===== config.mk =====
export PLATFORM = ihp-sg13g2
export DESIGN_NAME = reset_sequencer
export DESIGN_NICKNAME = d
export VERILOG_FILES = /design/src/rtl/reset_sequencer.sv
export SDC_FILE = /design/constraint.sdc
export NUM_CORES = 1
export LEC_CHECK = 0
export BUFFER_PORTS_ARGS = -buffer_cell sg13g2_buf_4
export CORE_MARGIN = 20
export CORE_UTILIZATION = 40
export CTS_BUF_LIST = sg13g2_buf_8
export CTS_CLUSTER_DIAMETER = 120
export CTS_CLUSTER_SIZE = 5
export DETAILED_ROUTE_END_ITERATION = 12
export HOLD_SLACK_MARGIN = 0.12
export PLACE_DENSITY = 0.69
export SLEW_MARGIN = 15
export SYNTH_ARGS = -nofsm -noshare
export SYNTH_HDL_FRONTEND = slang
export SYNTH_SLANG_ARGS = --single-unit

===== constraint.sdc =====
create_clock -name clk -period 1 [get_ports clk]
set_input_delay 0.05 -clock clk [delete_from_list [all_inputs] [get_ports clk]]
set_output_delay 0.05 -clock clk [all_outputs]
set_load 0.03 [all_outputs]

===== src/rtl/reset_sequencer.sv =====
// -----------------------------------------------------------------------------
// reset_sequencer
//
// Generates NUM_DOMAINS active-high reset outputs that release one after
// another: all bits are held for HOLD_CYCLES after a trigger, then bit 0
// releases, followed by each higher bit STAGGER cycles later. A trigger is
// either the UART key byte KEY or the level-sensitive ext_req input. Any
// trigger, in any phase, reasserts every output and restarts the sequence.
//
// Optional feature macro: RSTSEQ_DOUBLE_KEY_EN
//   When defined, the UART trigger needs two KEY bytes no more than KEY_WINDOW
//   cycles apart. When undefined, a single KEY byte triggers and no arming
//   logic exists.
//
// Ports:
//   clk          system clock
//   rst          block reset, synchronous, active-high
//   rx_data_rdy  UART byte valid strobe (1 cycle)
//   rx_data      UART byte
//   ext_req      external reset request, level-sensitive
//   rst_out      per-domain reset, active-high, registered; bit 0 releases first
//   seq_busy     high while any rst_out bit is high
//   seq_done     1-cycle strobe when the last domain releases
//   event_cnt    triggers seen since rst, saturating at 255
// -----------------------------------------------------------------------------
module reset_sequencer #(
  parameter int         NUM_DOMAINS = 3,
  parameter int         HOLD_CYCLES = 16,
  parameter int         STAGGER     = 4,
  parameter logic [7:0] KEY         = 8'h1b,
  parameter int         KEY_WINDOW  = 1200000
) (
  input  logic                   clk,
  input  logic                   rst,
  input  logic                   rx_data_rdy,
  input  logic [7:0]             rx_data,
  input  logic                   ext_req,
  output logic [NUM_DOMAINS-1:0] rst_out,
  output logic                   seq_busy,
  output logic                   seq_done,
  output logic [7:0]             event_cnt
);

  // Elaboration-time parameter sanity checks.
  if (NUM_DOMAINS < 1 || NUM_DOMAINS > 8) begin : g_bad_domains
    $error("reset_sequencer: NUM_DOMAINS must be 1..8");
  end
  if (HOLD_CYCLES < 1 || STAGGER < 1) begin : g_bad_timing
    $error("reset_sequencer: HOLD_CYCLES and STAGGER must be >= 1");
  end
  if (KEY_WINDOW < 1) begin : g_bad_window
    $error("reset_sequencer: KEY_WINDOW must be >= 1");
  end

  localparam int CNT_MAX = (HOLD_CYCLES > STAGGER) ? HOLD_CYCLES : STAGGER;
  localparam int CNT_W   = (CNT_MAX > 1) ? $clog2(CNT_MAX) : 1;

  localparam logic [CNT_W-1:0] HOLD_LAST    = CNT_W'(HOLD_CYCLES - 1);
  localparam logic [CNT_W-1:0] STAGGER_LAST = CNT_W'(STAGGER - 1);
  localparam logic [2:0]       LAST_IDX     = 3'(NUM_DOMAINS - 1);

  localparam logic [1:0] ASSERT  = 2'd0;
  localparam logic [1:0] RELEASE = 2'd1;
  localparam logic [1:0] RUN     = 2'd2;

  logic [1:0]       state;
  logic [CNT_W-1:0] cnt;
  logic [2:0]       idx;

  logic key_byte;
  logic key_trigger;
  logic trigger;

  assign key_byte = rx_data_rdy && (rx_data == KEY);
  assign trigger  = key_trigger || ext_req;

`ifdef RSTSEQ_DOUBLE_KEY_EN
  localparam int               WIN_W    = $clog2(KEY_WINDOW + 1);
  localparam logic [WIN_W-1:0] WIN_LAST = WIN_W'(KEY_WINDOW - 1);

  logic             armed;
  logic [WIN_W-1:0] win_cnt;

  // A KEY byte fires only when the previous KEY armed us within the window.
  assign key_trigger = key_byte && armed;

  always_ff @(posedge clk) begin
    if (rst || trigger) begin
      armed   <= 1'b0;
      win_cnt <= '0;
    end else if (rx_data_rdy) begin
      // KEY here means we were not armed (armed+KEY is a trigger above), so
      // it arms; any other byte disarms.
      armed   <= key_byte;
      win_cnt <= '0;
    end else if (armed) begin
      // win_cnt == KEY_WINDOW-1 marks the last cycle a second KEY may arrive.
      if (win_cnt == WIN_LAST) begin
        armed <= 1'b0;
      end else begin
        win_cnt <= win_cnt + WIN_W'(1);
      end
    end
  end
`else
  assign key_trigger = key_byte;
`endif

  // NOTE: sequential state uses non-blocking assignments so every flop in this
  // block samples pre-edge values regardless of statement order.
  always_ff @(posedge clk) begin
    if (rst) begin
      state     <= ASSERT;
      cnt       <= '0;
      idx       <= '0;
      rst_out   <= '1;
      seq_busy  <= 1'b1;
      seq_done  <= 1'b0;
      event_cnt <= 8'd0;
    end else if (trigger) begin
      state    <= ASSERT;
      cnt      <= '0;
      idx      <= '0;
      rst_out  <= '1;
      seq_busy <= 1'b1;
      seq_done <= 1'b0;
      if (event_cnt != 8'hff) begin
        event_cnt <= event_cnt + 8'd1;
      end
    end else begin
      seq_done <= 1'b0;
      case (state)
        ASSERT: begin
          if (cnt == HOLD_LAST) begin
            // Shifting in zeros from the bottom releases bits strictly in
            // index order; a higher bit can never drop before a lower one.
            rst_out <= rst_out << 1;
            cnt     <= '0;
            idx     <= 3'd1;
            if (NUM_DOMAINS == 1) begin
              state    <= RUN;
              seq_done <= 1'b1;
              seq_busy <= 1'b0;
            end else begin
              state <= RELEASE;
            end
          end else begin
            cnt <= cnt + CNT_W'(1);
          end
        end
        RELEASE: begin
          if (cnt == STAGGER_LAST) begin
            rst_out <= rst_out << 1;
            cnt     <= '0;
            idx     <= idx + 3'd1;
            if (idx == LAST_IDX) begin
              state    <= RUN;
              seq_done <= 1'b1;
              seq_busy <= 1'b0;
            end
          end else begin
            cnt <= cnt + CNT_W'(1);
          end
        end
        default: ; // RUN: outputs hold until the next trigger
      endcase
    end
  end

endmodule


Word-level counts from Yosys, hierarchy flattened. Cells that the tools add are included.

Output and inout port bits: 13. Logic and storage cells: 45. Input port bits: 12. Bits in registers: 22.

Bitwise gates (word level): 2. Add/subtract/negate cells: 3. Reduce and logical (&&, ||, !) cells: 10. Equal/unequal tests: 9. Multiplexer cells: 14.

Operators by type and width (number): $mux W3 (4); $pmux W3 S2 (2); $add A8 B1 Y8 const B (1); $eq A8 B5 Y1 const B (1); $mux W4 (2); $ne A8 B8 Y1 const B (1); $pmux W4 S2 (1); $mux W2 (3); $ne A2 B2 Y1 const B (3); $reduce_and A3 Y1 (2); $add A4 B1 Y4 const B (1); $eq A4 B2 Y1 const B (1); $eq A4 B4 Y1 const B (1); $pmux W2 S2 (1); $reduce_and A4 Y1 (1); $reduce_or A4 Y1 (1); $add A3 B1 Y3 const B (1); $eq A3 B2 Y1 const B (1); $eq A2 B1 Y1 const B (1); $logic_not A2 Y1 (1); $not A1 Y1 (2); $reduce_and A2 Y1 (1); $reduce_bool A2 Y1 (1); $reduce_or A2 Y1 (1); 3 further kinds (3).

Logic depth before layout (Yosys ltp). Gate-level depths: netlist (run 1).

Word-level depth: 4. Gate-level depth with buffers: 7. Gate-level depth less buffers: 5.

Worst setup path after synthesis (run 1). Ideal clock, no wire load.

Kind: register to register. From: register cnt[0]. To: register rst_out[2]. Slack: -0.008 ns. Cell stages (with the launch flop): 7. Library setup time: 0.119 ns. Period minus slack after synthesis: 1.008 ns. Arrival: 0.889 ns. Cell sequence: dfrbpq_1 -> nor2b_2 -> and2_1 -> buf_1 -> and2_1 -> mux2_1 -> or2_1.

Cells in the longest elaborated chain, start to end: 3.

Ends and longest elaborated chain: from (decl) (RTL line 67) `logic [CNT_W-1:0] cnt;`; from (signal assigned) (RTL line 148) `cnt <= cnt + CNT_W'(1);`; from (signal assigned) (RTL line 162) `cnt <= cnt + CNT_W'(1);`; $eq A4 B2 Y1 / $eq A4 B4 Y1 (equally long branches) (RTL line 152, 134); $ne A2 B2 Y1 (no line); $reduce_and A3 Y1 (no line) *; to (signal assigned) (RTL line 137) `rst_out <= rst_out << 1;`; to (signal assigned) (RTL line 153) `rst_out <= rst_out << 1;`; to (decl) (RTL line 38) `output logic [NUM_DOMAINS-1:0] rst_out,`.

Mark *: on every way between the ends. The rest lies on a longest branch, timed or not. A chain may end at the register's enable or synchronous reset.

Worst setup path in the final report (run 1).
From: register cnt[3]. To: register rst_out[1].

Same word-level chain as after synthesis.

==> parameters.txt, run 1 <==
Parameter                              Value

Outcome
  Status    finished clean

Yosys
  Mean cell area of the mapped netlist    17.9 um^2
  Mapped Cells    between 100 and 150
  Yosys reg bits    22
  Post-Synthesis Cell Area    between 1500 and 2000 um^2
  Register area share after synthesis    a little over half
  Synth warn    1
  Library cells used by synthesis    27

Critical path
  Library cell contributing the largest single delay on the critical path    sg13g2_dfrbpq_2
  Cells traversed along the worst timing path    nor2b_2, mux2_1, and2_2, mux2_1, or2_1
  Kind of critical path    reg -> reg
  CP arrival    between 0.9 and 1 ns
  Buffering stage count on the worst path with inverters included    0
  Critical path required time    1.03 ns
  CP peak stage delay    around 0.21 ns
  Crit path top cell by count    sg13g2_mux2_1
  Cell family contributing the most delay on the critical path    simple AND/OR/NAND/NOR gates
  Nature of the critical path startpoint    flop
  Endpoint class of the critical path    flop
  Largest fanout on the critical path    4

Power
  Relative contribution of the clock network to total power    approximately a third
  Net Switching    approximately 280 uW
  Total power    between 1.5 and 2 mW
  Static leakage    128 nW
  Comb power frac    around 5.0%
  Fraction of power spent switching nets    14.8%
  Share of total power in sequential cells    roughly 63%
  Pwr Density    approximately 690 nW/um^2
  Worst vdd rail ir drop    around 0.0047 V
  Internal    ~1.6 mW

Timing
  Actual slew at the worst max-slew pin    approximately 0.20 ns
  Pins over their slew limit    0
  Final setup viols    0
  Worst rel slew slack    between 90 and 100%
  TNS Setup    0 ns
  Final critical-path share of the clock period    95.8%
  Unrepaired setup endpoints after global routing    false
  Max-fanout violation count    0
  Final Hold Vio Count    0
  Min Tclk post-route    about 0.96 ns
  Highest achievable clock rate    approximately 1.0 GHz
  Layout Skew    around 0.0024 ns

Clocking
  TritonCTS clock tree    done
  Number of buffers inserted during clock tree synthesis    5
  Clock buffer depth    2
  Source-to-sink clock delay at the later pin of the worst-skew pair    approximately 0.14 ns
  Htree depth    2
  CTS sink count    22
  CTS Root Cell    sg13g2_buf_8
  CTS clk-pin slew, worst paths    ~0.030 ns

Cells and area
  Post-route standard cell area excluding fillers    2720 um^2
  Layout Utilization    60.4%
  Growth of design area from synthesis to finish    36.6%
  Final-layout fill cell count    238
  Footprint of the multi-input gates    between 800 and 900 um^2
  Net count of the finished layout    around 190
  Register Area    1080 um^2
  Ratio of cells with drive above 1 in the final layout    between 20% and 30%
  Non-Filler Instances    roughly 180
  Final antenna diode count    0

Route
  Initial drt markers    37
  Final Routed Wirelength    roughly 3.5 mm
  Metal2 layer wirelength in the final routing    approximately 1.8 mm
  # DRC    0
  Count of TritonRoute iterations in the first routing pass    4
  DR vias/cell    roughly 5.3
  Average routed wire per standard cell    between 15 and 20 um
  Length of routed Metal4 wiring    between 50 and 60 um
  Vias    936
  DR WL Metal3    around 1.6 mm
  Number of antenna-violating nets in the routed design    0

Global route
  Global-route wire length before repair    between 5 and 6 mm
  Aggregate global-route resource usage    4.20%
  Maximum number of pins on one net before global-route repair    8
  Initial antenna violation count    0
  Grt total ovfl    0
  Number of global-route vias before repair    965

Placed design
  Routability-driven placement congestion ratio    roughly 0.58
  Port-buffer cells    24
  Placed inst area    ~2600 um^2
  Number of instances in the placed design    between 150 and 200
  HPWL reported at the end of detailed placement    between 2 and 3 mm

Run
  Max-capacitance violation count    0

Die
  Number of tap cells inserted    0
  Floorplan die area    roughly 12000 um^2
  Starting density of the core    between 40 and 50%
  Row count    17
  Floorplan die width    111 um
  I/O pin total    25
  Placeable Area    between 4000 and 5000 um^2
  Vert. Die Dim    approximately 110 um

Min path
  Type of the tightest min-delay check    in -> reg
flip-flops by register name, indices dropped and copies added, names as in the netlist:
| name | cells |
|---|---|
| seq_done | 1 |
| event_cnt | 8 |
| cnt | 4 |
| idx | 3 |
| seq_busy | 1 |
| rst_out | 3 |
| state | 2 |
cells by family (layout without fill, tap and decap cells):
logic type,after synthesis,in the layout,share of synthesized area [%]
AO/OA/AOI/OAI,12,12,6.38
multiplexers,4,4,3.65
other,1,22,0.365
XOR/XNOR,6,6,4.38
buffers and inverters,11,56,5.01
AND/OR/NAND/NOR,55,55,26.1
flip-flops,22,22,54.1
power by group through the flow:
stage | clock, mW | sequential [mW] | combinational, mW
6_report | 0.598 | 1.19 | 0.0945
5_1_grt | 0.642 | 1.19 | 0.104
4_1_cts | 0.613 | 1.19 | 0.0933
3_5_place_dp | 0 | 1.20 | 0.0905
3_3_place_gp | 0 | 1.20 | 0.0890
2_1_floorplan | 0 | 1.20 | 0.0454
cell usage in the layout, fill, tap and decap left out, drive strengths merged, types with 2 or more instances in the layout:
cell type / synthesis / final
a21o: 2 / 2
a21oi: 7 / 7
a221oi: 2 / 2
and2: 3 / 3
buf: 4 / 46
dfrbpq: 22 / 22
inv: 7 / 9
mux2: 4 / 4
nand2: 5 / 5
nand3: 4 / 4
nand4: 7 / 7
nor2: 12 / 12
nor2b: 6 / 6
nor3: 10 / 10
nor4: 2 / 2
or2: 4 / 4
tiehi: 1 / 22
xnor2: 3 / 3
xor2: 3 / 3
cell usage after synthesis (all sizes together):
cell     n  area share (%)
dfrbpq  22              54
nor2    12             4.4
nor3    10             4.9
a21oi    7             3.2
inv      7             1.9
nand4    7             3.8
nor2b    6             2.9
nand2    5             2.0
buf      4             3.1
mux2     4             3.6
nand3    4             1.8
or2      4             1.8
and2     3             1.4
xnor2    3             2.2
xor2     3             2.2
a21o     2             1.3
a221oi   2             1.5
nor4     2             1.6
and3     1            0.64
and4     1            0.73
o21ai    1            0.46
tiehi    1            0.36
worst paths after layout:
path	startpoint	endpoint	slack, ns	cells past startpoint
max	cnt[3]	rst_out[1]	0.04	5
min	ext_req	event_cnt[4]	0.22	4
max reg2reg	cnt[3]	rst_out[1]	0.04	5
min reg2reg	cnt[0]	cnt[0]	0.30	2
worst min-delay path: stages:
cell and delay [ns]:
sg13g2_buf_4 0.06, sg13g2_inv_1 0.05, sg13g2_a21oi_1 0.11, sg13g2_nor3_1 0.05
routing by layer:
layer | part of all wire, % | GRT usage (%)
Metal2 | 52 | 10.5
Metal4 | 1.6 | 0
Metal3 | 46 | 6.77
Metal5 | 0 | 0
repair_timing:
action | 4_1_cts | 5_1_grt
setup buffers | 0 | 0
gates resized for setup | 0 | 5
hold buffers | 1 | 0
endpoints found under the hold margin | 2 | 0
setup endpoints to repair | 0 | 11
final cells by class:
cell class / instances / area share, %
Sequential cell: 22 / 39.8
Multi-Input combinational cell: 77 / 30.2
Timing Repair Buffer: 42 / 18.0
Tie cell: 22 / 5.87
Clock buffer: 5 / 4.34
Inverter: 7 / 1.40
Clock inverter: 2 / 0.401
stage by stage:
step | hold WS [ns] | worst slack, ns
5_1_grt | 0.257 | 0.00131
4_1_cts | 0.213 | 0.00236
2_1_floorplan | 0.257 | 0.00520
3_3_place_gp | 0.194 | -0.0170
6_report | 0.220 | 0.0418
3_5_place_dp | 0.193 | -0.0623
(Power assumes the default switching activity.)
==> inputs of run 2 (changes only) <==
--- a/config.mk
+++ b/config.mk
@@ -8,12 +8,12 @@
 export BUFFER_PORTS_ARGS = -buffer_cell sg13g2_buf_4
 export CORE_MARGIN = 20
 export CORE_UTILIZATION = 40
-export CTS_BUF_LIST = sg13g2_buf_8
 export CTS_CLUSTER_DIAMETER = 120
 export CTS_CLUSTER_SIZE = 5
 export DETAILED_ROUTE_END_ITERATION = 12
 export HOLD_SLACK_MARGIN = 0.12
 export PLACE_DENSITY = 0.69
+export SKIP_CTS_REPAIR_TIMING = 1
 export SLEW_MARGIN = 15
 export SYNTH_ARGS = -nofsm -noshare
 export SYNTH_HDL_FRONTEND = slang
==> run 2 against run 1 <==
Effect of this change: cell count stayed put; largest power group unchanged; via count is 0.64% lower; clock-buffer cell count stayed put; worst hold slack worse by 0.051 ns; global-route usage is 0.051 points lower; flip-flop and latch count stayed put; sequential power hardly changed.
==> parameters.txt, run 2 (same netlist as run 1, synthesis figures left out) <==
Parameter                              Value

Route
  Final Routed Wirelength    between 3 and 4 mm
  DR WL Metal3    ~1.6 mm
  Count of TritonRoute iterations in the first routing pass    4
  DR vias/cell    between 5 and 6
  Average routed wire per standard cell    between 15 and 20 um
  Number of antenna-violating nets in the routed design    0
  Initial drt markers    55
  Length of routed Metal4 wiring    65 um
  # DRC    0
  Metal2 layer wirelength in the final routing    1.74 mm
  Vias    930

Timing
  Least setup slack across all paths after layout    around 0.033 ns
  Worst Hold Slack    approximately 0.17 ns
  Worst rel slew slack    92.0%
  Min Tclk post-route    0.967 ns
  Layout Skew    between 0.004 and 0.005 ns
  Actual slew at the worst max-slew pin    approximately 0.20 ns
  Max-fanout violation count    0
  Pins over their slew limit    0
  Final critical-path share of the clock period    96.7%
  TNS Setup    0 ns
  Unrepaired setup endpoints after global routing    true
  Final setup viols    0
  Final Hold Vio Count    0
  Highest achievable clock rate    about 1.0 GHz

Critical path
  Kind of critical path    reg -> reg
  Largest fanout on the critical path    4
  Critical path required time    ~1.1 ns
  Worst reg2reg path startpoint    cnt[3]
  CP arrival    approximately 1.1 ns
  Cells traversed along the worst timing path    nor2b_2, mux2_1, and2_2, mux2_1, or2_1
  Critical Path Sink    rst_out[1]
  Library cell contributing the largest single delay on the critical path    sg13g2_dfrbpq_2
  Endpoint class of the critical path    flop
  CP peak stage delay    0.21 ns
  FF-to-FF setup slack    about 0.033 ns
  Number of cells on the worst reg-to-reg path    5
  Nature of the critical path startpoint    flop
  Critical path origin    cnt[3]
  R2R Path End    rst_out[1]
  Crit path top cell by count    sg13g2_mux2_1

Clocking
  Source-to-sink clock delay at the later pin of the worst-skew pair    0.19 ns
  CTS Root Cell    sg13g2_buf_4
  TritonCTS clock tree    done
  Number of buffers inserted during clock tree synthesis    5
  Clock buffer depth    2
  CTS clk-pin slew, worst paths    0.05 ns
  Htree depth    2
  CTS sink count    22

Global route
  Global-route wire length before repair    around 5.5 mm
  Number of global-route vias before repair    between 900 and 1000
  Maximum number of pins on one net before global-route repair    8
  Grt total ovfl    0
  Aggregate global-route resource usage    roughly 4.1%
  Initial antenna violation count    0

Cells and area
  Footprint of the multi-input gates    just over 800 um^2
  Most frequent standard cell in the layout excluding fill and tap cells    sg13g2_buf_4
  Register with the most flip-flops    event_cnt
  Ratio of cells with drive above 1 in the final layout    a little under a quarter
  Biggest regs    event_cnt x8, cnt x4
  Final-layout fill cell count    about 240
  Max FFs per register    8
  Register Area    between 1000 and 1500 um^2
  Net count of the finished layout    roughly 190
  Final antenna diode count    0
  Top library cells by usage in the layout, fill and taps aside    sg13g2_buf_4, sg13g2_tiehi, sg13g2_dfrbpq_1, sg13g2_buf_1, sg13g2_nor2_1
  Growth of design area from synthesis to finish    34.4%

Placed design
  DP Worst Slack    -0.0623 ns
  Routability-driven placement congestion ratio    0.580
  Port-buffer cells    24
  HPWL reported at the end of detailed placement    ~2.8 mm

Die
  Row count    17
  Vert. Die Dim    between 100 and 150 um
  Starting density of the core    between 40 and 50%
  Floorplan die area    around 12000 um^2
  Placeable Area    4500 um^2
  Floorplan die width    around 110 um
  I/O pin total    25
  Number of tap cells inserted    0

Outcome
  Status    finished clean

Power
  Total power    between 1.5 and 2 mW
  Worst vdd rail ir drop    0.00405 V
  Pwr Density    approximately 620 nW/um^2
  Static leakage    around 130 nW

Min path
  WHS Path Cells    4
  Type of the tightest min-delay check    in -> reg

Run
  Max-capacitance violation count    0
run 2: cell count changes in the layout (fill, tap and decap cells not counted):
cell / previous run / this run
sg13g2_buf_2: 1 / 2
sg13g2_buf_4: 24 / 29
sg13g2_buf_8: 5 / 0
sg13g2_buf_1: 16 / 15
run 2: per-stage QoR:
stage / std cells / instance area (um^2) / util [%]
floorplan: 132 / 2140 / -
global placement: 169 / 2560 / 56.8
CTS: 176 / 2640 / 58.6
detailed placement: 169 / 2560 / 56.8
finish: 177 / 2670 / 59.4
global route: 177 / 2670 / 59.4
run 2: layout make-up:
cell class              instances  share of cell area, %
clock buffers                   5                   2.71
clock inverters                 2                  0.407
inverters                       7                   1.42
multi-input cells              77                   30.7
flip-flops and latches         22                   40.4
tie cells                      22                   5.97
repair buffers                 42                   18.4
run 2: worst min-delay path by stage:
stage	slack, ns	startpoint	end
floorplan	0.26	ext_req	event_cnt[6]
global placement	0.19	rst	event_cnt[5]
detailed placement	0.19	rst	event_cnt[5]
CTS	-0.01	rst	event_cnt[5]
global route	0.19	ext_req	event_cnt[4]
finish	0.17	ext_req	event_cnt[4]
run 2: critical path, delay by kind of cell, from the launching register on:
kind | cells | cell delay, ns
AND/OR/NAND/NOR | 3 | 0.36
multiplexers | 2 | 0.29
flip-flops | 1 | 0.21
run 2: report_power, final:
part	total (mW)	internal, mW	switching [mW]
combinational	0.0943	0.0457	0.0485
clock	0.387	0.190	0.197
sequential	1.18	1.18	0.00681
run 2: routing by layer:
layer / share of wire, % / track usage [%] / up-vias
Metal1: - / - / 509
Metal2: 51 / 10.3 / 404
Metal3: 47 / 6.77 / 17
Metal4: 1.9 / 0 / 0
Metal5: 0 / 0 / -
==> inputs of run 3 (changes only) <==
==> constraint.sdc (replaced) <==
create_clock -name clk -period 1 [get_ports clk]
set_input_delay 0.15 -clock clk [delete_from_list [all_inputs] [get_ports clk]]
set_output_delay 0.15 -clock clk [all_outputs]
set_load 0.03 [all_outputs]
==> run 3 against run 2 <==
Effect of this change: clock power decreased by 1%; non-clock buffer count increased by 7; setup slack about the same; first-iteration DRC count decreased by 67%; worst hold slack improved by 0.10 ns; die area unchanged; clock skew decreased by 0.0034 ns; core utilization increased by 1.6 points; cell count increased by 4.0%; flip-flop and latch count unchanged; design area increased by 2.7%.
==> parameters.txt, run 3 (same netlist as run 1, synthesis figures left out) <==
Parameter                              Value

Outcome
  Status    finished clean

Timing
  Min Tclk post-route    between 0.9 and 1 ns
  Layout Skew    between 0.001 and 0.0015 ns
  Highest achievable clock rate    about 1.0 GHz
  Worst rel slew slack    between 90 and 100%
  TNS Setup    0 ns
  Actual slew at the worst max-slew pin    about 0.16 ns
  Max-fanout violation count    0
  Pins over their slew limit    0
  Unrepaired setup endpoints after global routing    true
  Final Hold Vio Count    0
  Final critical-path share of the clock period    between 90 and 100%
  Final setup viols    0

Clocking
  CTS Root Cell    sg13g2_buf_4
  Source-to-sink clock delay at the later pin of the worst-skew pair    0.19 ns
  TritonCTS clock tree    done
  Number of buffers inserted during clock tree synthesis    5
  Clock buffer depth    2
  Htree depth    2
  CTS sink count    22
  CTS clk-pin slew, worst paths    roughly 0.040 ns

Global route
  Grt Metal4 use    0%
  Number of global-route vias before repair    around 1000
  Metal3 Track Usage GR    7.12%
  Global-route wire length before repair    about 6 mm
  Grt total ovfl    0
  Aggregate global-route resource usage    under 10%
  Maximum number of pins on one net before global-route repair    9
  Peak-usage layer in the global routing report    Metal2
  Initial antenna violation count    0
  Metal2 GRT Util    a little under an eighth

Critical path
  Cells traversed along the worst timing path    nor2b_2, and2_2, nand4_1, xor2_1, nor3_1
  FF-to-FF setup slack    approximately 0.033 ns
  Cell family contributing the most delay on the critical path    simple AND/OR/NAND/NOR gates
  Buffering stage count on the worst path with inverters included    0
  Kind of critical path    reg -> reg
  Critical path required time    around 1.1 ns
  Endpoint class of the critical path    flop
  Library cell contributing the largest single delay on the critical path    sg13g2_dfrbpq_1
  R2R Path End    idx[2]
  Number of cells on the worst reg-to-reg path    5
  Worst reg2reg path startpoint    cnt[0]
  Nature of the critical path startpoint    flop
  CP arrival    around 1.0 ns
  CP peak stage delay    ~0.19 ns
  Largest fanout on the critical path    5

Die
  Starting density of the core    44.2%
  Number of tap cells inserted    0
  I/O pin total    25
  Floorplan die width    111 um
  Vert. Die Dim    111 um
  Placeable Area    about 4500 um^2
  Floorplan die area    approximately 12000 um^2
  Row count    17

Power
  Static leakage    approximately 120 nW
  Pwr Density    approximately 600 nW/um^2
  Relative contribution of the clock network to total power    23.0%
  Fraction of power spent switching nets    between 10% and 20%
  Comb power frac    5.8%
  Share of total power in sequential cells    71.2%
  Internal    1.42 mW
  Net Switching    about 250 uW
  Worst vdd rail ir drop    roughly 0.0028 V

Cells and area
  Growth of design area from synthesis to finish    38.0%
  Register with the most flip-flops    event_cnt
  Ratio of cells with drive above 1 in the final layout    about 25%
  Final antenna diode count    0
  Register Area    ~1100 um^2
  Biggest regs    event_cnt x8, cnt x4
  Most frequent standard cell in the layout excluding fill and tap cells    sg13g2_buf_4
  Net count of the finished layout    196
  Footprint of the multi-input gates    833 um^2
  Top library cells by usage in the layout, fill and taps aside    sg13g2_buf_4, sg13g2_tiehi, sg13g2_buf_1, sg13g2_dfrbpq_1, sg13g2_nor2_1
  Post-route standard cell area excluding fillers    2750 um^2
  Final-layout fill cell count    ~250
  Max FFs per register    8

Route
  Number of antenna-violating nets in the routed design    0
  Vias    ~940
  Final Routed Wirelength    between 3 and 4 mm
  # DRC    0
  Initial drt markers    18
  Count of TritonRoute iterations in the first routing pass    4
  Average routed wire per standard cell    slightly below 20 um
  DR vias/cell    between 5 and 6

Min path
  Start point of the worst min-delay path    ext_req
  Worst Hold Path EP    event_cnt[4]
  WHS Path Cells    4
  Type of the tightest min-delay check    in -> reg

Placed design
  Routability-driven placement congestion ratio    0.569
  HPWL reported at the end of detailed placement    roughly 2.8 mm
  Placed inst area    approximately 2600 um^2
  Port-buffer cells    24

Run
  Max-capacitance violation count    0
-- run 3: cell types whose count changed in the layout (fill, tap and decap cells not counted), sizes merged --
cell / before / now
buf: 46 / 54
dlygate4sd3: 1 / 0
-- run 3: area by class of cell --
type	count	area share, %
clock buffers	5	2.64
repair buffers	49	20.0
multi-input cells	77	30.3
flip-flops and latches	22	39.4
tie cells	22	5.81
clock inverters	2	0.396
inverters	7	1.39
-- run 3: power by group through the flow --
stage / logic [mW] / registers (mW) / clock network [mW]
2_1_floorplan: 0.0454 / 1.20 / 0
3_3_place_gp: 0.0926 / 1.20 / 0
3_5_place_dp: 0.0942 / 1.20 / 0
4_1_cts: 0.0946 / 1.18 / 0.404
5_1_grt: 0.108 / 1.18 / 0.428
6_report: 0.0971 / 1.19 / 0.383
-- run 3: worst max path at each step --
stage	end	cells after the start	startpoint	slack [ns]
after floorplan	rst_out[2]	6	cnt[0]	0.005
after global placement	event_cnt[2]	7	rx_data[6]	-0.07
after detailed placement	event_cnt[2]	7	rx_data[6]	-0.12
after CTS	idx[2]	5	cnt[3]	-0.05
after global routing	idx[2]	5	cnt[0]	-0.03
final	idx[2]	5	cnt[0]	0.03
-- run 3: worst reg2reg max path, stage by stage, from the launching register on --
cell	delay [ns]
sg13g2_dfrbpq_1	0.19
sg13g2_nor2b_2	0.10
sg13g2_and2_2	0.14
sg13g2_nand4_1	0.17
sg13g2_xor2_1	0.14
sg13g2_nor3_1	0.09
-- run 3: layer usage --
layer	wire length, um	share of wire, %
Metal2	1880	53
Metal4	24	0.68
Metal3	1640	46
Metal5	0	0
-- run 3: through the flow --
step                      setup slack, ns  util, %  power (mW)  hold slack (ns)  cells
final                              0.0328     61.0        1.67            0.272    184
after global routing              -0.0346     61.0        1.72            0.288    184
after CTS                         -0.0467     59.6        1.68            0.258    181
after detailed placement           -0.118     57.8        1.29            0.295    174
after global placement            -0.0659     57.8        1.29            0.288    174
after floorplan                   0.00520        -        1.25            0.277    132
